[src/rtl/fetch_ctrl.sv]
// fetch_ctrl: next-PC sequencer merging sequential fetch, D-stage redirects, stalls and halt
module fetch_ctrl #(
   parameter logic [31:0] RESET_PC   = 32'h0000_3000,
   parameter int unsigned CODE_WORDS = 1024
) (
   input  logic        clk,
   input  logic        reset,
   input  logic [31:0] pc,
   input  logic        stall,
   input  logic        br_taken,
   input  logic [31:0] br_target,
   input  logic        j_sel,
   input  logic [31:0] j_target,
   input  logic        jr_sel,
   input  logic [31:0] jr_target,
   output logic [31:0] npc,
   output logic        pc_we,
   output logic        ifid_we,
   output logic        ifid_clr,
   output logic        halted,
   output logic        err,
   output logic [31:0] fetch_cnt
);
   typedef enum logic [1:0] {RUN, HOLD, HALT} state_t;
   localparam logic [32:0] LIMIT = {1'b0, RESET_PC} + 33'(CODE_WORDS) * 33'd4;
   state_t      state_q, state_d;
   logic [31:0] pend_q, pend_d, cnt_q, cnt_d, tgt, cand;
   logic        err_q, err_d, redir, use_seq, cand_ok, live, go;
   logic [32:0] seq;
   // candidate next PC and its legality; a carry out of pc+4 marks a wrapped, illegal address
   always_comb begin
      redir   = jr_sel | j_sel | br_taken;
      tgt     = jr_sel ? jr_target : j_sel ? j_target : br_target;
      use_seq = !redir && state_q != HOLD;
      seq     = {1'b0, pc} + 33'd4;
      cand    = redir ? tgt : state_q == HOLD ? pend_q : seq[31:0];
      cand_ok = cand[1:0] == 2'b00 && cand >= RESET_PC && {1'b0, cand} < LIMIT && !(use_seq && seq[32]);
      live    = !reset && state_q != HALT;
      go      = live && !stall;
   end
   // next-state: latch redirects under stall, advance or halt when free
   always_comb begin
      state_d = state_q;
      pend_d  = pend_q;
      err_d   = err_q;
      cnt_d   = cnt_q;
      if (live && stall && redir) begin
         state_d = HOLD;
         pend_d  = tgt;
      end else if (go && cand_ok) begin
         state_d = RUN;
         cnt_d   = cnt_q + 32'd1;
      end else if (go) begin
         state_d = HALT;
         err_d   = !use_seq;
      end
   end
   // outputs: reset and halt both hold the PC and flush IF/ID; stall freezes F and D
   always_comb begin
      npc      = reset ? RESET_PC : go && cand_ok ? cand : pc;
      pc_we    = go && cand_ok;
      ifid_we  = !(live && stall);
      ifid_clr = !(live && (stall || cand_ok));
   end
   // state register with synchronous reset; a pending redirect is dropped on reset
   always_ff @(posedge clk) begin
      if (reset) begin
         state_q <= RUN;
         pend_q  <= '0;
         err_q   <= 1'b0;
         cnt_q   <= '0;
      end else begin
         state_q <= state_d;
         pend_q  <= pend_d;
         err_q   <= err_d;
         cnt_q   <= cnt_d;
      end
   end
   assign halted    = state_q == HALT;
   assign err       = err_q;
   assign fetch_cnt = cnt_q;
endmodule

[config.mk]
export PLATFORM = ihp-sg13g2
export DESIGN_NAME = fetch_ctrl
export DESIGN_NICKNAME = d
export VERILOG_FILES = /design/src/rtl/fetch_ctrl.sv
export SDC_FILE = /design/constraint.sdc
export NUM_CORES = 1
export LEC_CHECK = 0
export BUFFER_PORTS_ARGS = -buffer_cell sg13g2_buf_2
export CORE_ASPECT_RATIO = 1.5
export CORE_MARGIN = 22
export CORE_UTILIZATION = 40
export CTS_BUF_LIST = sg13g2_buf_4 sg13g2_buf_8
export DETAILED_ROUTE_END_ITERATION = 7
export GPL_TIMING_DRIVEN = 0
export PLACE_DENSITY = 0.72
export SLEW_MARGIN = 10
export SYNTH_ARGS = -nofsm -noshare
export SYNTH_HDL_FRONTEND = slang
export SYNTH_SLANG_ARGS = --single-unit
export TNS_END_PERCENT = 10
[constraint.sdc]
create_clock -name clk -period 1.75 [get_ports clk]
set_input_delay 0.0875 -clock clk [delete_from_list [all_inputs] [get_ports clk]]
set_output_delay 0.0875 -clock clk [all_outputs]
set_load 0.02 [all_outputs]
[ihp-sg13g2_excerpts/config.mk]
# Excerpt of ihp-sg13g2/config.mk
# The design's config.mk overrides what is set with ?=.
export DONT_USE_CELLS += \
sg13g2_lgcp_1 \
sg13g2_sighold \
sg13g2_slgcp_1 \
sg13g2_dfrbp_2
export IO_PLACER_V ?= Metal2
export IO_PLACER_H ?= Metal3
export CORE_MARGIN ?= 17.5
export PLACE_DENSITY ?= 0.65
export MIN_ROUTING_LAYER    ?= Metal2
export MAX_ROUTING_LAYER    ?= Metal5
[ihp-sg13g2_excerpts/tech.lef]
# Excerpt of ihp-sg13g2/lef/sg13g2_tech.lef
LAYER Metal2
  TYPE ROUTING ;
  DIRECTION VERTICAL ;
  PITCH 0.48 ;
  WIDTH 0.20 ;
END Metal2
LAYER Metal3
  TYPE ROUTING ;
  DIRECTION HORIZONTAL ;
  PITCH 0.42 ;
  WIDTH 0.20 ;
END Metal3
LAYER Metal4
  TYPE ROUTING ;
  DIRECTION VERTICAL ;
  PITCH 0.48 ;
  WIDTH 0.20 ;
END Metal4
LAYER Metal5
  TYPE ROUTING ;
  DIRECTION HORIZONTAL ;
  PITCH 0.42 ;
  WIDTH 0.20 ;
END Metal5
# Excerpt of ihp-sg13g2/lef/sg13g2_stdcell.lef
SITE CoreSite
  CLASS CORE ;
  SIZE 0.48 BY 3.78 ;
END CoreSite
[ihp-sg13g2_excerpts/setRC.tcl]
# Excerpt of ihp-sg13g2/setRC.tcl
# kohm/um and pF/um, for estimates until the routed wires are extracted.
set_layer_rc -layer Metal2 -resistance 2.53519E-03 -capacitance 1.69121E-04
set_layer_rc -layer Metal3 -resistance 1.54329E-03 -capacitance 1.82832E-04
set_layer_rc -layer Metal4 -resistance 6.31424E-04 -capacitance 1.66454E-04
set_layer_rc -layer Metal5 -resistance 6.84051E-04 -capacitance 8.57431E-05
set_wire_rc -signal -resistance 2.07259E-03 -capacitance 1.73072E-04
set_wire_rc -clock -resistance 2.48603E-03 -capacitance 1.44812E-04
[ihp-sg13g2_excerpts/cells.lib]
/* An excerpt, not the whole library; the values are those that the flow read. Cells: for some kinds
   of gate, the type with the most total area after synthesis (run 1). It also covers part of the
   worst setup path after synthesis (run 1). Delay tables are given for some arcs of that path, cut
   to the rows and columns near its slews and loads. Of an arc's conditions, only those that set its
   delay on the path are kept. The other tables are samples, cut to their first index points.
   Everything else is left out. */
/* ihp-sg13g2/lib/sg13g2_stdcell_typ_1p20V_25C.lib */
library (sg13g2_stdcell_typ_1p20V_25C) {
  delay_model : table_lookup;
  capacitive_load_unit (1,pf);
  leakage_power_unit : "1pW";
  time_unit : "1ns";
  voltage_unit : "1V";
  nom_temperature : 25;
  nom_voltage : 1.2;
  operating_conditions (sg13g2_stdcell_typ_1p20V_25C) {
    process : 1;
    temperature : 25;
    voltage : 1.2;
  }
  power_lut_template (POWER_7x7ds1) {
    variable_1 : input_transition_time;
    variable_2 : total_output_net_capacitance;
  }
  lu_table_template (TIMING_DELAY_7x7ds1) {
    variable_1 : input_net_transition;
    variable_2 : total_output_net_capacitance;
  }
  power_lut_template (passive_POWER_7x1ds1) {
    variable_1 : input_transition_time;
  }
  cell (sg13g2_a21oi_1) {
    area : 9.072;
    cell_leakage_power : 114.477;
    pin (Y) {
      direction : "output";
      function : "!((A1*A2)+B1)";
    }
    pin (A1) {
      direction : "input";
      capacitance : 0.00301392;
      rise_capacitance : 0.00298592;
      fall_capacitance : 0.00304192;
    }
    pin (A2) {
      direction : "input";
      capacitance : 0.00304949;
      rise_capacitance : 0.00309582;
      fall_capacitance : 0.00300316;
    }
    pin (B1) {
      direction : "input";
      capacitance : 0.00287829;
      rise_capacitance : 0.0029488;
      fall_capacitance : 0.00280779;
    }
  }
  cell (sg13g2_buf_2) {
    area : 9.072;
    pin (X) {
      direction : "output";
      function : "A";
      timing () {
        related_pin : "A";
        timing_sense : positive_unate;
        timing_type : combinational;
        cell_fall (TIMING_DELAY_7x7ds1) {
          index_1 ("0.0186, 0.0966");
          index_2 ("0.001, 0.0468, 0.078");
          values ( \
            "0.0610477, 0.122568, 0.157706", \
            "0.0973287, 0.160149, 0.195372" \
          );
        }
      }
    }
    pin (A) {
      direction : "input";
      capacitance : 0.00261926;
      rise_capacitance : 0.002663;
      fall_capacitance : 0.00257552;
    }
  }
  cell (sg13g2_dfrbpq_1) {
    area : 48.9888;
    cell_leakage_power : 510.516;
    pin (Q) {
      direction : "output";
      function : "IQ";
      timing () {
        related_pin : "CLK";
        timing_sense : non_unate;
        timing_type : rising_edge;
        cell_rise (TIMING_DELAY_7x7ds1) {
          index_1 ("0.0186, 0.0966");
          index_2 ("0.0234, 0.039");
          values ( \
            "0.221556, 0.264872", \
            "0.259702, 0.303134" \
          );
        }
      }
    }
    pin (CLK) {
      direction : "input";
      capacitance : 0.00276968;
      rise_capacitance : 0.00296935;
      fall_capacitance : 0.00253673;
      internal_power () {
        rise_power (passive_POWER_7x1ds1) {
          index_1 ("0.0186, 0.0966");
          values ( \
            "0.0110468, 0.0106605" \
          );
        }
      }
    }
    pin (D) {
      direction : "input";
      capacitance : 0.00141962;
      rise_capacitance : 0.00140953;
      fall_capacitance : 0.00142972;
    }
    pin (RESET_B) {
      direction : "input";
      capacitance : 0.00508666;
      rise_capacitance : 0.00509659;
      fall_capacitance : 0.00507838;
    }
    ff (IQ,IQN) {
      clear : "RESET_B'";
      clocked_on : "CLK";
      next_state : "D";
    }
  }
  cell (sg13g2_mux2_1) {
    area : 18.144;
    cell_leakage_power : 246.339;
    pin (X) {
      direction : "output";
      function : "(!S*A0)+(S*A1)";
      timing () {
        related_pin : "S";
        timing_sense : negative_unate;
        timing_type : combinational;
        when : "(A0 * !A1)";
        cell_fall (TIMING_DELAY_7x7ds1) {
          index_1 ("0.0966, 0.174, 0.3294");
          index_2 ("0.001, 0.0234");
          values ( \
            "0.171992, 0.237997", \
            "0.193266, 0.259153", \
            "0.223782, 0.289763" \
          );
        }
      }
      internal_power () {
        related_pin : "S";
        rise_power (POWER_7x7ds1) {
          index_1 ("0.0186, 0.0966, 0.174");
          index_2 ("0.001, 0.0234, 0.039");
          values ( \
            "0.00907677, 0.00945737, 0.00948487", \
            "0.00898543, 0.00934673, 0.00940513", \
            "0.00895423, 0.00924473, 0.00930633" \
          );
        }
      }
    }
    pin (A0) {
      direction : "input";
      capacitance : 0.00278055;
      rise_capacitance : 0.00282301;
      fall_capacitance : 0.00273808;
    }
    pin (A1) {
      direction : "input";
      capacitance : 0.00288461;
      rise_capacitance : 0.0029269;
      fall_capacitance : 0.00284232;
    }
    pin (S) {
      direction : "input";
      capacitance : 0.00505031;
      rise_capacitance : 0.00509659;
      fall_capacitance : 0.00500403;
    }
  }
  cell (sg13g2_nand2_1) {
    area : 7.2576;
    cell_leakage_power : 81.2456;
    pin (Y) {
      direction : "output";
      function : "!(A*B)";
    }
    pin (A) {
      direction : "input";
      capacitance : 0.00288593;
      rise_capacitance : 0.00292764;
      fall_capacitance : 0.00284422;
    }
    pin (B) {
      direction : "input";
      capacitance : 0.00297812;
      rise_capacitance : 0.00309603;
      fall_capacitance : 0.0028602;
    }
  }
  cell (sg13g2_nand4_1) {
    area : 10.8864;
    pin (Y) {
      direction : "output";
      function : "!(A*B*C*D)";
      timing () {
        related_pin : "B";
        timing_sense : negative_unate;
        timing_type : combinational;
        cell_fall (TIMING_DELAY_7x7ds1) {
          index_1 ("0.0966, 0.174");
          index_2 ("0.001, 0.0234");
          values ( \
            "0.0971045, 0.281225", \
            "0.115536, 0.311595" \
          );
        }
      }
    }
    pin (A) {
      direction : "input";
      capacitance : 0.00287103;
      rise_capacitance : 0.00290247;
      fall_capacitance : 0.00283958;
    }
    pin (B) {
      direction : "input";
      capacitance : 0.00301034;
      rise_capacitance : 0.00310698;
      fall_capacitance : 0.00291369;
    }
    pin (C) {
      direction : "input";
      capacitance : 0.00302907;
      rise_capacitance : 0.00313842;
      fall_capacitance : 0.00291972;
    }
    pin (D) {
      direction : "input";
      capacitance : 0.00299934;
      rise_capacitance : 0.00312127;
      fall_capacitance : 0.00287742;
    }
  }
  cell (sg13g2_nor2_1) {
    area : 7.2576;
    cell_leakage_power : 82.9235;
    pin (Y) {
      direction : "output";
      function : "!(A+B)";
    }
    pin (A) {
      direction : "input";
      capacitance : 0.00304068;
      rise_capacitance : 0.00301218;
      fall_capacitance : 0.00306918;
    }
    pin (B) {
      direction : "input";
      capacitance : 0.00291906;
      rise_capacitance : 0.00299277;
      fall_capacitance : 0.00284534;
    }
  }
  cell (sg13g2_nor2_2) {
    area : 10.8864;
    pin (Y) {
      direction : "output";
      function : "!(A+B)";
      timing () {
        related_pin : "A";
        timing_sense : negative_unate;
        timing_type : combinational;
        cell_rise (TIMING_DELAY_7x7ds1) {
          index_1 ("0.174, 0.3294, 0.6408");
          index_2 ("0.0234, 0.039, 0.0648");
          values ( \
            "0.16073, 0.209575, 0.286174", \
            "0.198483, 0.254663, 0.338018", \
            "0.253653, 0.325128, 0.424193" \
          );
        }
      }
      timing () {
        related_pin : "B";
        timing_sense : negative_unate;
        timing_type : combinational;
        cell_rise (TIMING_DELAY_7x7ds1) {
          index_1 ("0.0966, 0.174");
          index_2 ("0.001, 0.0234");
          values ( \
            "0.0515849, 0.133242", \
            "0.062146, 0.161613" \
          );
        }
      }
    }
    pin (A) {
      direction : "input";
      capacitance : 0.00580332;
      rise_capacitance : 0.0057576;
      fall_capacitance : 0.00584904;
    }
    pin (B) {
      direction : "input";
      capacitance : 0.00560432;
      rise_capacitance : 0.00575112;
      fall_capacitance : 0.00545751;
    }
  }
  cell (sg13g2_nor4_1) {
    area : 10.8864;
    pin (Y) {
      direction : "output";
      function : "!(A+B+C+D)";
      timing () {
        related_pin : "D";
        timing_sense : negative_unate;
        timing_type : combinational;
        cell_rise (TIMING_DELAY_7x7ds1) {
          index_1 ("0.0186, 0.0966");
          index_2 ("0.001, 0.0234");
          values ( \
            "0.0712824, 0.340684", \
            "0.0957404, 0.36616" \
          );
        }
      }
    }
    pin (A) {
      direction : "input";
      capacitance : 0.00298675;
      rise_capacitance : 0.0029524;
      fall_capacitance : 0.00302109;
    }
    pin (B) {
      direction : "input";
      capacitance : 0.003003;
      rise_capacitance : 0.00299387;
      fall_capacitance : 0.00301212;
    }
    pin (C) {
      direction : "input";
      capacitance : 0.00297233;
      rise_capacitance : 0.00298617;
      fall_capacitance : 0.00295848;
    }
    pin (D) {
      direction : "input";
      capacitance : 0.00283259;
      rise_capacitance : 0.00292446;
      fall_capacitance : 0.00274073;
    }
  }
}
### Cells and area after synthesis (run 1), for the excerpt's cell types

Instances and area:

| library cell | count | total area (um^2) |
|---|---|---|
| dfrbpq_1 | 67 | 3282.2 |
| mux2_1 | 75 | 1360.8 |
| nand2_1 | 92 | 667.7 |
| nor2_1 | 78 | 566.1 |
| a21oi_1 | 53 | 480.8 |
| nand4_1 | 21 | 228.6 |
| nor4_1 | 18 | 196.0 |
| buf_2 | 7 | 63.5 |
| nor2_2 | 2 | 21.8 |
| types not in the excerpt (26) | 267 | 2784.9 |
| total | 680 | 9652.4 |

### Slew, load and delay along the worst setup path after synthesis (run 1)

No wires, ideal clock.

| launch | value |
|---|---|
| kind | reg2reg |
| clock arrival at the launching flip-flop | 0.0000 ns |

Arcs:

| library cell | timing arc | edge in and out | input transition (ns) | output load (pF) | cell delay (ns) | arrival at the output (ns) |
|---|---|---|---|---|---|---|
| dfrbpq_1 | CLK -> Q | rise -> rise | 0.0000 | 0.0346 | 0.2437 | 0.2437 |
| nand4_1 | B -> Y | rise -> fall | 0.1482 | 0.0109 | 0.1939 | 0.4376 |
| nor2_2 | B -> Y | fall -> rise | 0.1692 | 0.0124 | 0.1116 | 0.5492 |
| nand4_1 | D -> Y | rise -> fall | 0.0932 | 0.0141 | 0.2133 | 0.7625 |
| nor2_2 | A -> Y | fall -> rise | 0.1987 | 0.0245 | 0.1702 | 0.9327 |
| nand4_1 | D -> Y | rise -> fall | 0.1347 | 0.0026 | 0.1305 | 1.0632 |
| buf_2 | A -> X | fall -> fall | 0.0844 | 0.0339 | 0.1366 | 1.1998 |
| nor4_1 | D -> Y | fall -> rise | 0.0644 | 0.0051 | 0.1350 | 1.3348 |
| mux2_1 | S -> X | rise -> fall | 0.1547 | 0.0014 | 0.1892 | 1.5241 |

| at the end point | value |
|---|---|
| arrival | 1.5241 ns |
| data required time | 1.6282 ns |
| slack | 0.1042 ns |

==> run summary, run 1 <==
The tree is rooted in a sg13g2_buf_8. The tools report the number of nets in the layout as 1179. TritonCTS created 17 clock buffers. The sort of element at the start of the critical path is an input port. The logs give 5836 for the via count of the first global-routing pass and 1.91 mm for the routed length on Metal4.

Hold path endpoint: state_q[0]$_SDFFE_PP0P_. Family with the most delay on the worst path: buffers and inverters. The critical path goes through buf_16, buf_16, buf_16, mux2_1, o21ai_1, nand4_1, nor4_2, buf_1, a22oi_1, buf_8, nand2b_2, buf_8, buf_2, mux2_1, buf_8.

The tools report the top-level port count as 203. Entering global routing, the biggest net connects 17 pins. Based on the critical path, the design can be clocked at up to 528 MHz. The HPWL reported at the end of detailed placement was 23.2 mm. Global routing finished with a remaining overflow of 0. The number of inserted filler cells in the final layout was 1301. Cell type of the slowest stage on the worst timing path: sg13g2_nand4_1. The mapped netlist covers 9650 um^2. For the residual antenna-violating net count after detailed routing, the log shows 0.

The part of the cycle the worst path needs is 108%. Compared with the post-synthesis result, the final layout area differs by 45.2%. In this run the mean area of a mapped cell was 14.2 um^2. Data arrival time of the worst path: 1810 ps. The static leakage was 723 nW; the sequential-to-total area share from yosys stat was 34.0%. The count of max-cap constraint violations was 0; the overall routing resource usage was 9.55%.

After layout, the minimum clock period comes to 1890 ps. The run gives 2 as the buffer depth of the longest clock path. After detailed routing, the number of remaining DRC violations is 0.

The die outline height came out at 234 um. Setup repair after global routing could not meet its margin everywhere. TritonCTS built the clock tree. Synthesis inferred 67 register bits. Clock latency on the worst-skew pair, taken at its later pin, is 230 ps.

In the routed layout, each cell is associated on average with a via count of 5.78. Sorting the synthesized cells by area gives the leading types as sg13g2_dfrbpq_1 34%, sg13g2_mux2_1 14%, sg13g2_nand2_1 6.9%, sg13g2_nor2_1 5.9%, sg13g2_a21oi_1 5.0%. The internal power of the cells was 3.22 mW. The tools report the count of final hold-check violations as 0. The largest single stage delay on the critical path is 210 ps. Of the cells placed in the final design, the portion with a size suffix greater than 1 is 29.9%. The sequential cell area was 3290 um^2; the number of antenna violations at the first check in global routing was 0. The top-area cell type share of the netlist area works out to 34.0%. The critical path class was in2out. The count of yosys warnings during synthesis came out at 1. The checks that failed: fanout limit, setup timing. Among all cell types in the netlist, the one instantiated most often is sg13g2_nand2_1. Counting cells, the worst reg-to-reg path comes to 11.

The first global-routing pass estimated 41.8 mm of wire. The number of cells on the worst hold path was 3. Number of tap cells added at floorplan: 0. The max-fanout violation count is 1.

The biggest area contributor in the post-synthesis netlist is sg13g2_dfrbpq_1. The number of max-slew violations in the final report is 0. The final critical-path setup slack is -143 ps.

The commonest cells after synthesis are 92 x sg13g2_nand2_1, 78 x sg13g2_nor2_1, 75 x sg13g2_mux2_1, 67 x sg13g2_dfrbpq_1, 53 x sg13g2_a21oi_1. The cell area power density was 290 nW/um^2. The tools report the net switching power as 0.837 mW. After detailed routing, the Metal3 layer carries 11.4 mm of wire. The share of total power dissipated in sequential elements is 52.8%. The routed length per instance was 27.6 um. In the synthesized netlist the dominant register cell turns out to be sg13g2_dfrbpq_1. Hold repair after CTS inserted 0 buffers. Across all layers, the routed design uses 6104 vias.

The tools report the worst-case hold slack as 85.5 ps. The clock slew at the register clock pins of the worst setup and hold paths was 30 ps. Register-to-register setup slack: -50 ps. The worst slew margin relative to its limit came out at 90.6%.

The startpoint of the most critical hold path was stall. The post-detailed-routing wire length was 29.2 mm. The tools report the kind of end point of the critical path as an output port. The number of buffers and inverters on the critical path came out at 8.

The run gives 1056 as the final standard cell count with taps included and fillers excluded. The flow ran to the end, but the final reports show violations. Timing analysis after detailed placement gives a worst setup slack of -647 ps. VDD sags by at most 9240 uV. The die outline area was 40000 um^2. Including well taps, the total number of placed cells is 983. CTS built an H-tree with a depth of 4.

The floorplan step defined a core boundary enclosing 24000 um^2. The detailed router put a total of 15.9 mm of wire on Metal2. Count of standard-cell rows: 50.

The endpoint required time on the critical path was 1660 ps; the number of port buffers was 195. The pre-antenna-repair detailed-routing pass consisted of 7 iterations. The tightest min-delay check is of the in2reg type. In this run the critical register-to-register path is captured at fetch_cnt[23]$_SDFFE_PP0P_. In this run, distinct cell masters in the synthesized netlist total 35. In this run the worst path has a maximum fanout of 8. On the final layout, the worst clock skew is 2.82 ps.

The tools report the clock power share as 29.6%. The tools report the multi-input logic area as 5730 um^2. The die width was 171 um; the switching share of power was 20.6%. 0 antenna diodes ended up in the layout.

Routability-driven placement finished with a final weighted congestion of 0.598. The worst-margin pin slew is 236 ps, and the synthesized instance count is 680. The detailed router finished its first iteration with 422 violations.

The run gives 40.3% as the effective utilization at floorplan. In this run the critical register-to-register path is launched from pend_q[21]$_SDFFE_PP0P_. The tree built by TritonCTS fans out to 67 sinks.

The logs give 17.6% for the combinational share of power and 47 for the number of endpoints failing setup at the final stage.
==> power groups by stage <==
stage	clock network, mW	logic [mW]	registers (mW)
3_3_place_gp	0	0.540	2.16
5_1_grt	1.29	0.774	2.15
4_1_cts	1.22	0.643	2.14
6_report	1.20	0.715	2.14
3_5_place_dp	0	0.572	2.16
2_1_floorplan	0	0.329	2.15
==> layer usage <==
metal | share of wire, % | up-vias | global-route usage [%]
Metal1 | - | 3070 | -
Metal2 | 54 | 2791 | 26.0
Metal3 | 39 | 241 | 13.1
Metal4 | 6.5 | 2 | 0.597
Metal5 | 0.082 | - | 0
==> stage by stage <==
stage | TNS (ps) | power (mW) | cell area (um^2) | utilization (%)
6_report | -4310 | 4.06 | 14000 | 58.5
5_1_grt | -10860 | 4.21 | 14000 | 58.5
4_1_cts | -4930 | 4.00 | 13500 | 56.5
3_5_place_dp | -36620 | 2.73 | 12200 | 51.0
3_3_place_gp | -9670 | 2.70 | 11900 | 49.7
2_1_floorplan | 0 | 2.48 | 10100 | -
==> state kept, by name, summed over array words and instances, names as in the netlist <==
name	cells
fetch_cnt	32
err	1
state_q	2
pend_q	32
==> what timing repair did <==
item,CTS,global route
gates resized for setup,65,63
setup endpoints to repair,68,84
pin swaps,16,17
setup buffers,43,12
==> cells by family after synthesis <==
group / count (synthesis) / share of synthesized area, %
AO/OA/AOI/OAI: 103 / 9.94
XOR/XNOR: 9 / 1.35
multiplexers: 75 / 14.1
buffers and inverters: 82 / 8.67
other: 1 / 0.0752
flip-flops: 67 / 34.0
AND/OR/NAND/NOR: 343 / 31.9
==> tightest hold or removal path, cell delays in order <==
cell,delay (ps)
sg13g2_buf_2,90
sg13g2_nand2_1,50
sg13g2_a21oi_1,50
==> cell type report <==
cell class | count | share of cell area, %
Buffer | 54 | 5.64
Clock buffer | 17 | 2.86
Clock inverter | 13 | 0.505
Inverter | 27 | 1.05
Multi-Input combinational cell | 530 | 40.9
Sequential cell | 67 | 23.5
Tie cell | 67 | 3.47
Timing Repair Buffer | 281 | 22.1
==> worst max-delay path by stage <==
| stage | start | endpoint | slack (ps) | depth (start not counted) |
|---|---|---|---|---|
| detailed placement | jr_sel | npc[9] | -650 | 14 |
| finish | j_sel | npc[10] | -140 | 15 |
| global route | j_sel | npc[0] | -290 | 16 |
| floorplan | fetch_cnt[1]$_SDFFE_PP0P_ | fetch_cnt[21]$_SDFFE_PP0P_ | 100 | 8 |
| global placement | j_sel | npc[11] | -260 | 12 |
| CTS | pend_q[21]$_SDFFE_PP0P_ | npc[9] | -170 | 11 |
==> placed cells by master (no fill, tap or decap), types with 2 or more instances in the layout <==
master,netlist,final
sg13g2_nand2b_1,20,19
sg13g2_xor2_1,5,5
sg13g2_nor2_1,78,59
sg13g2_and4_1,7,7
sg13g2_buf_16,2,8
sg13g2_nand3b_1,3,3
sg13g2_dfrbpq_2,0,7
sg13g2_or2_1,3,3
sg13g2_nor3_1,17,13
sg13g2_dfrbpq_1,67,60
sg13g2_mux2_1,75,75
sg13g2_nand3_1,13,13
sg13g2_or3_1,3,3
sg13g2_nor2b_2,0,2
sg13g2_tiehi,1,67
sg13g2_xnor2_1,4,4
sg13g2_and3_1,3,3
sg13g2_buf_1,32,92
sg13g2_nor2b_1,42,40
sg13g2_nand2_1,92,91
sg13g2_buf_2,7,176
sg13g2_and2_1,3,3
sg13g2_or4_1,7,7
sg13g2_o21ai_1,41,41
sg13g2_nand2b_2,1,2
sg13g2_buf_8,11,61
sg13g2_nand4_1,21,21
sg13g2_buf_4,3,15
sg13g2_nor3_2,8,12
sg13g2_a22oi_1,5,5
sg13g2_a21o_1,3,3
sg13g2_nor4_2,2,10
sg13g2_nor2_2,2,21
sg13g2_a21oi_1,53,52
sg13g2_nor4_1,18,10
sg13g2_inv_1,27,40
Power figures use the tool's default switching activity.
==> inputs of run 2 (changes only) <==
--- a/config.mk
+++ b/config.mk
@@ -12,6 +12,7 @@
 export CTS_BUF_LIST = sg13g2_buf_4 sg13g2_buf_8
 export DETAILED_ROUTE_END_ITERATION = 7
 export GPL_TIMING_DRIVEN = 0
+export HOLD_SLACK_MARGIN = 0.12
 export PLACE_DENSITY = 0.72
 export SLEW_MARGIN = 10
 export SYNTH_ARGS = -nofsm -noshare
==> constraint.sdc (replaced) <==
create_clock -name clk -period 2.3 [get_ports clk]
set_input_delay 0.115 -clock clk [delete_from_list [all_inputs] [get_ports clk]]
set_output_delay 0.115 -clock clk [all_outputs]
set_load 0.02 [all_outputs]
==> run summary, run 2 (synthesized netlist as in run 1, its figures left out) <==
In this run the worst hold path is classified as in2reg. The flow ran to the end, but the final reports show violations. The layout cell share with drive strength beyond 1 is 25.9%. The number of endpoints failing setup at the final stage came out at 0.

At the end of routability-driven placement, the weighted congestion stood at 0.598. TritonCTS built the clock tree. Once detail routing completed, the nets flagged for antenna violations numbered 0. The first-pass GRT wire length is 40.0 mm. In this run the critical register-to-register path is captured at fetch_cnt[25]$_SDFFE_PP0P_.

The number of diodes added for antenna fixing came out at 0. The tools report the start point of the critical path as j_sel. Dividing the detail-routed wire length by the instance count gives 26.9 um. The tree is rooted in a sg13g2_buf_8. Max-cap violations in this run came to 0. The final total power came out at 2.99 mW.

The logs give 1 for the max-fanout violation count and 0 for the sum of overflow across all layers after global routing. In this run, CTS created clock tree buffers numbering 17. Kind of end point of the critical path: an output port.

The run gives 0 as the number of max-slew violations in the final report. For the instance area after placement, the log shows 12200 um^2. Across every metal layer, demand over resource in global routing totals 9.16%. 203 I/O pins were placed.

Once layout is done, the placed cells without fillers occupy 12800 um^2. VDD sags by at most 6450 uV. Detailed placement finished with a half-perimeter wire length of 23.2 mm. The critical path is of the in2out type. The smallest clock period supported by the final layout is computed as 2140 ps. The via count of the first global-routing pass is 5637, and the clock slew at the register clock pins of the worst setup and hold paths is 30 ps. The signed area change from the synthesized netlist to the final layout came out at 32.9%. The die outline height is 234 um, and the count of standard-cell rows is 50. The post-detailed-route DRC marker count is 0. At the pin with the least slew margin, the transition time is 368 ps.

For the number of tap cells added at floorplan, the log shows 0. The clock tree synthesis step divided the H-tree into 4 levels. The run gives 40.3% as the effective utilization at floorplan. The clock arrives with 3.33 ps of skew. The number of nets in the layout is 1142. Static leakage: 761 nW. In this run the power density over the cells is 233 nW/um^2. Setup TNS after final layout: 0 ps.

Leaving out fill and tap cells, the most frequent cells in the layout are 210 x sg13g2_buf_2, 92 x sg13g2_nand2_1, 78 x sg13g2_nor2_1, 75 x sg13g2_mux2_1, 69 x sg13g2_buf_1. The maximum fanout along the worst path was 8. After layout, the worst path uses 93.1% of the clock period.

Port buffering added 195 buffers. The die outline area is 40000 um^2. The clock latency reported for the late side of the worst-skew pair was 230 ps.

After detailed routing, the total wire length is 27.4 mm. The data arrival time of the worst path came out at 2030 ps. The number of placed instances, taps included came out at 983. The setup check on the worst reg-to-reg path leaves a slack of 300 ps. The depth of the most critical reg-to-reg path is 7, and the final standard cell count with taps included and fillers excluded is 1019. STA classifies the critical path startpoint as an input port. Setup repair after global routing left no endpoint under its margin. The tools report the startpoint of the most critical hold path as jr_target[25].

The area of the placeable core came out at 24000 um^2. Entering global routing, the biggest net connects 17 pins. The final reports fail on fanout limit. The number of antenna violations at the first check in global routing is 0. The leading cell type in the layout, fill and taps excluded is sg13g2_buf_2. The run gives 0 as the count of final hold-check violations.

The via density per instance came out at 5.64. The tree built by TritonCTS fans out to 67 sinks. The buffer depth of the longest clock path was 2. The capture point of the worst path was npc[9]. For the worst setup path, the data required time is 2180 ps. The startpoint identified for the worst register-to-register timing path is fetch_cnt[0]$_SDFFE_PP0P_. Across all layers, the routed design uses 5751 vias.

The die is 171 um wide. The detailed router's first-iteration violation count is 349, and the worst slew margin relative to its limit is 85.3%. The detailed-routing iteration count for the pre-antenna-repair pass came out at 5. The tools report the peak clock frequency supported by timing as 467 MHz.
[run 2: cell types whose count changed in the layout (fill, tap and decap cells not counted), moves of 4 or more]
cell | before | now
sg13g2_buf_1 | 92 | 69
sg13g2_dfrbpq_1 | 60 | 67
sg13g2_nor3_2 | 12 | 8
sg13g2_buf_2 | 176 | 210
sg13g2_nor2_1 | 59 | 78
sg13g2_buf_16 | 8 | 2
sg13g2_buf_4 | 15 | 5
sg13g2_nor3_1 | 13 | 17
sg13g2_nor2_2 | 21 | 2
sg13g2_dfrbpq_2 | 7 | 0
sg13g2_buf_8 | 61 | 28
[run 2: metal layers]
metal	global-route usage (%)	wire [um]
Metal2	24.9	15300
Metal3	12.8	11100
Metal4	0.315	982
Metal5	0	0
[run 2: worst min-delay path by stage]
stage | end | slack, ps | depth (start not counted)
floorplan | state_q[0]$_SDFFE_PP0P_ | 230 | 2
global placement | pend_q[11]$_SDFFE_PP0P_ | 290 | 2
detailed placement | pend_q[17]$_SDFFE_PP0P_ | 290 | 2
CTS | pend_q[25]$_SDFFE_PP0P_ | 160 | 4
global route | pend_q[25]$_SDFFE_PP0P_ | 160 | 4
finish | pend_q[25]$_SDFFE_PP0P_ | 190 | 4
[run 2: where the power goes]
part	switching, mW	internal (mW)
Sequential	0.0121	1.62
Combinational	0.239	0.209
Clock	0.354	0.554
[run 2: cell type report]
type	instances	area, um^2
flip-flops and latches	67	3280
repair buffers	243	2150
tie cells	67	486
multi-input cells	530	5590
fillers	1404	11100
inverters	27	147
plain buffers	55	691
clock buffers	17	401
clock inverters	13	70.8
[run 2: what timing repair did]
| action | in CTS | in global routing |
|---|---|---|
| gates cloned | 0 | 0 |
| hold endpoints to repair | 1 | 0 |
| resized for setup | 5 | 11 |
| setup buffers | 0 | 5 |
| endpoints found under the setup margin | 24 | 24 |
| hold buffers | 1 | 0 |
| pin swaps | 1 | 6 |
[run 2: stage by stage]
step                util [%]  setup slack [ps]  hold slack (ps)
floorplan                  -               650              229
global placement        49.7               236              287
detailed placement      51.0              -152              290
CTS                     53.1              16.2              164
global route            53.5              3.69              159
finish                  53.5               160              185
[run 2: critical path, cell delays in order]
cell and delay, ps:
sg13g2_buf_4 100, sg13g2_buf_4 110, sg13g2_buf_2 140, sg13g2_mux2_1 180, sg13g2_mux2_1 140, sg13g2_nor4_2 160, sg13g2_and4_1 190, sg13g2_a22oi_1 110
sg13g2_buf_8 130, sg13g2_nand2b_2 140, sg13g2_buf_8 100, sg13g2_buf_2 130, sg13g2_mux2_1 160, sg13g2_buf_2 110
==> inputs of run 3 (changes only) <==
==> constraint.sdc (replaced) <==
create_clock -name clk -period 2.4 [get_ports clk]
set_input_delay 0.12 -clock clk [delete_from_list [all_inputs] [get_ports clk]]
set_output_delay 0.12 -clock clk [all_outputs]
set_load 0.02 [all_outputs]
==> run summary, run 3 (synthesized netlist as in run 1, its figures left out) <==
The logs give 2280 ps for the endpoint required time on the critical path and 0 for the sum of overflow across all layers after global routing. Together, buffers and inverters on the worst path number 8. The top-level port count came out at 203.

The final reports fail on fanout limit. The peak clock frequency supported by timing is 454 MHz. The count of final hold-check violations came out at 0.

In the layout the commonest cells are 209 x sg13g2_buf_2, 92 x sg13g2_nand2_1, 78 x sg13g2_nor2_1, 75 x sg13g2_mux2_1, 68 x sg13g2_buf_1. The first detailed-routing pass took 5 iterations. The number of diodes added for antenna fixing is 0, and the number of antenna violations at the first check in global routing is 0.

The clock slew at the register clock pins of the worst setup and hold paths is 30 ps, and the HPWL reported at the end of detailed placement is 23.2 mm. The first global-routing pass estimated 40.0 mm of wire. The signal on the critical path passes through buf_4, buf_8, buf_2, mux2_1, o21ai_1, nand4_1, nor4_2, a22oi_1, buf_8, o21ai_1, buf_4, buf_8, buf_1, nor2_1, buf_2. The pin count of the biggest net entering global routing is 17. In this run the worst hold path is classified as in2reg. The floorplan step set the die height to 234 um. In this design, the stage delay of the slowest critical-path cell is 220 ps. The final layout contains 1138 nets. Port buffering added 195 buffers. The data arrival time of the worst path came out at 2080 ps. The via density per instance was 5.67; the layout cell share with drive strength beyond 1 was 25.5%. For the pin with the worst max-slew slack, the measured transition is 355 ps.

In this run the horizontal extent of the chip is 171 um. The part of the cycle the worst path needs was 91.7%; the post-detailed-route DRC marker count was 0. After detailed routing, the average wire length per cell comes to 26.9 um. The library cell used most frequently in the layout, excluding fill and tap cells, is sg13g2_buf_2. At the placement stage, the worst setup path has a slack of -62.3 ps. The tools report the number of max-slew violations in the final report as 0.

The initial utilization of the core area, before any placement, comes to 40.3%. Critical path class: in2out. Clock skew on the completed layout was measured at 2.62 ps.

The die covers 40000 um^2. The final layout contains routed wiring with a total length of 27.3 mm. Sort of element at the start of the critical path: an input port. The number of tap cells added at floorplan was 0. The count of max-cap constraint violations came out at 0. Setup violations remaining at the end of the flow were counted as 0. The kind of end point of the critical path was an output port.

For the number of buffers inserted during clock tree synthesis, the log shows 17. The setup TNS after final layout is 0 ps, and the clock latency reported for the late side of the worst-skew pair is 230 ps. In this run the tightest slew margin relative to its limit is 85.8%. The floorplan step defined a core boundary enclosing 24000 um^2.

The H-tree level count came out at 4. The static leakage was 764 nW. The residual antenna-violating net count after detailed routing is 0. IR analysis of the VDD net gives a maximum drop of 5690 uV.

Setup repair after global routing could not meet its margin everywhere. The run finished, with violations left. The via count of the first global-routing pass is 5632, and the final period demand of the worst path is 2200 ps. The tools report the final weighted congestion in routability-driven placement as 0.598.

The logs give 1 for the max-fanout violation count and 189 ps for the worst-case hold slack. Family with the most delay on the worst path: buffers and inverters. The tools report the clock root buffer as sg13g2_buf_8. Once routing completed, OpenROAD measured the worst setup slack at 199 ps. The reg-to-reg critical path startpoint is fetch_cnt[0]$_SDFFE_PP0P_. Cell type of the slowest stage on the worst timing path: sg13g2_nor4_2. Signed area change from the synthesized netlist to the final layout: 32.2%. The start point of the critical path was j_sel. The tree built by TritonCTS fans out to 67 sinks. The startpoint identified for the worst hold timing path is jr_target[25]. The tools report the buffer depth of the longest clock path as 2. For the count of standard-cell rows, the log shows 50.

The cell area power density is 224 nW/um^2. The logs give 372 for the detailed router's first-iteration violation count and 5757 for the number of vias in the routed layout. Among the stages of the critical path, the cell type that occurs most often is sg13g2_buf_8.

TritonCTS built the clock tree. Cells fill 53.3% of the core in the end. Global routing used 9.16% of the available tracks. Of all nets on the critical path, the largest fanout is 8.
## run 3: tightest hold or removal path, cell delays in order
cell            delay (ps)
sg13g2_buf_2            60
sg13g2_mux2_1          120
sg13g2_nand2_1          40
sg13g2_a21oi_1          50
## run 3: power breakdown
part | switching (mW) | total (mW) | internal [mW]
registers | 0.0117 | 1.56 | 1.55
logic | 0.226 | 0.425 | 0.198
clock network | 0.340 | 0.871 | 0.531
total | 0.578 | 2.86 | 2.28
## run 3: final cells by class
class,count,area (um^2)
Timing Repair Buffer,239,2110
Sequential cell,67,3280
Multi-Input combinational cell,530,5570
Inverter,27,147
Fill cell,1410,11200
Clock inverter,13,70.8
Tie cell,67,486
Buffer,55,691
Clock buffer,17,401
## run 3: what timing repair did
action                     CTS  global route
cloned                       0             0
hold endpoints to repair     1             0
setup buffers                0             1
setup endpoints to repair   24            24
pin swaps                    0             3
hold buffers                 1             0
resized for setup            1            10
## run 3: path summary, 6_finish.rpt
check / endpoint / slack (ps) / cells after the start
setup reg to reg: fetch_cnt[25]$_SDFFE_PP0P_ / 400 / 7
setup / recovery: npc[29] / 200 / 15
hold reg to reg: pend_q[23]$_SDFFE_PP0P_ / 300 / 2
hold / removal: pend_q[25]$_SDFFE_PP0P_ / 190 / 4
## run 3: metrics by stage
step	cells	cell area, um^2	power [mW]
after global placement	941	11900	1.97
after floorplan	746	10100	1.81
final	1015	12800	2.86
after global routing	1015	12800	2.97
after CTS	1014	12700	2.87
after detailed placement	983	12200	1.99
## run 3: per-layer routing
layer	share of wire, %	wire length [um]	track usage, %	vias up
Metal1	-	-	-	2985
Metal3	41	11100	12.8	160
Metal4	4.5	1230	0.315	0
Metal2	55	15000	24.9	2612
Metal5	0	0	0	-
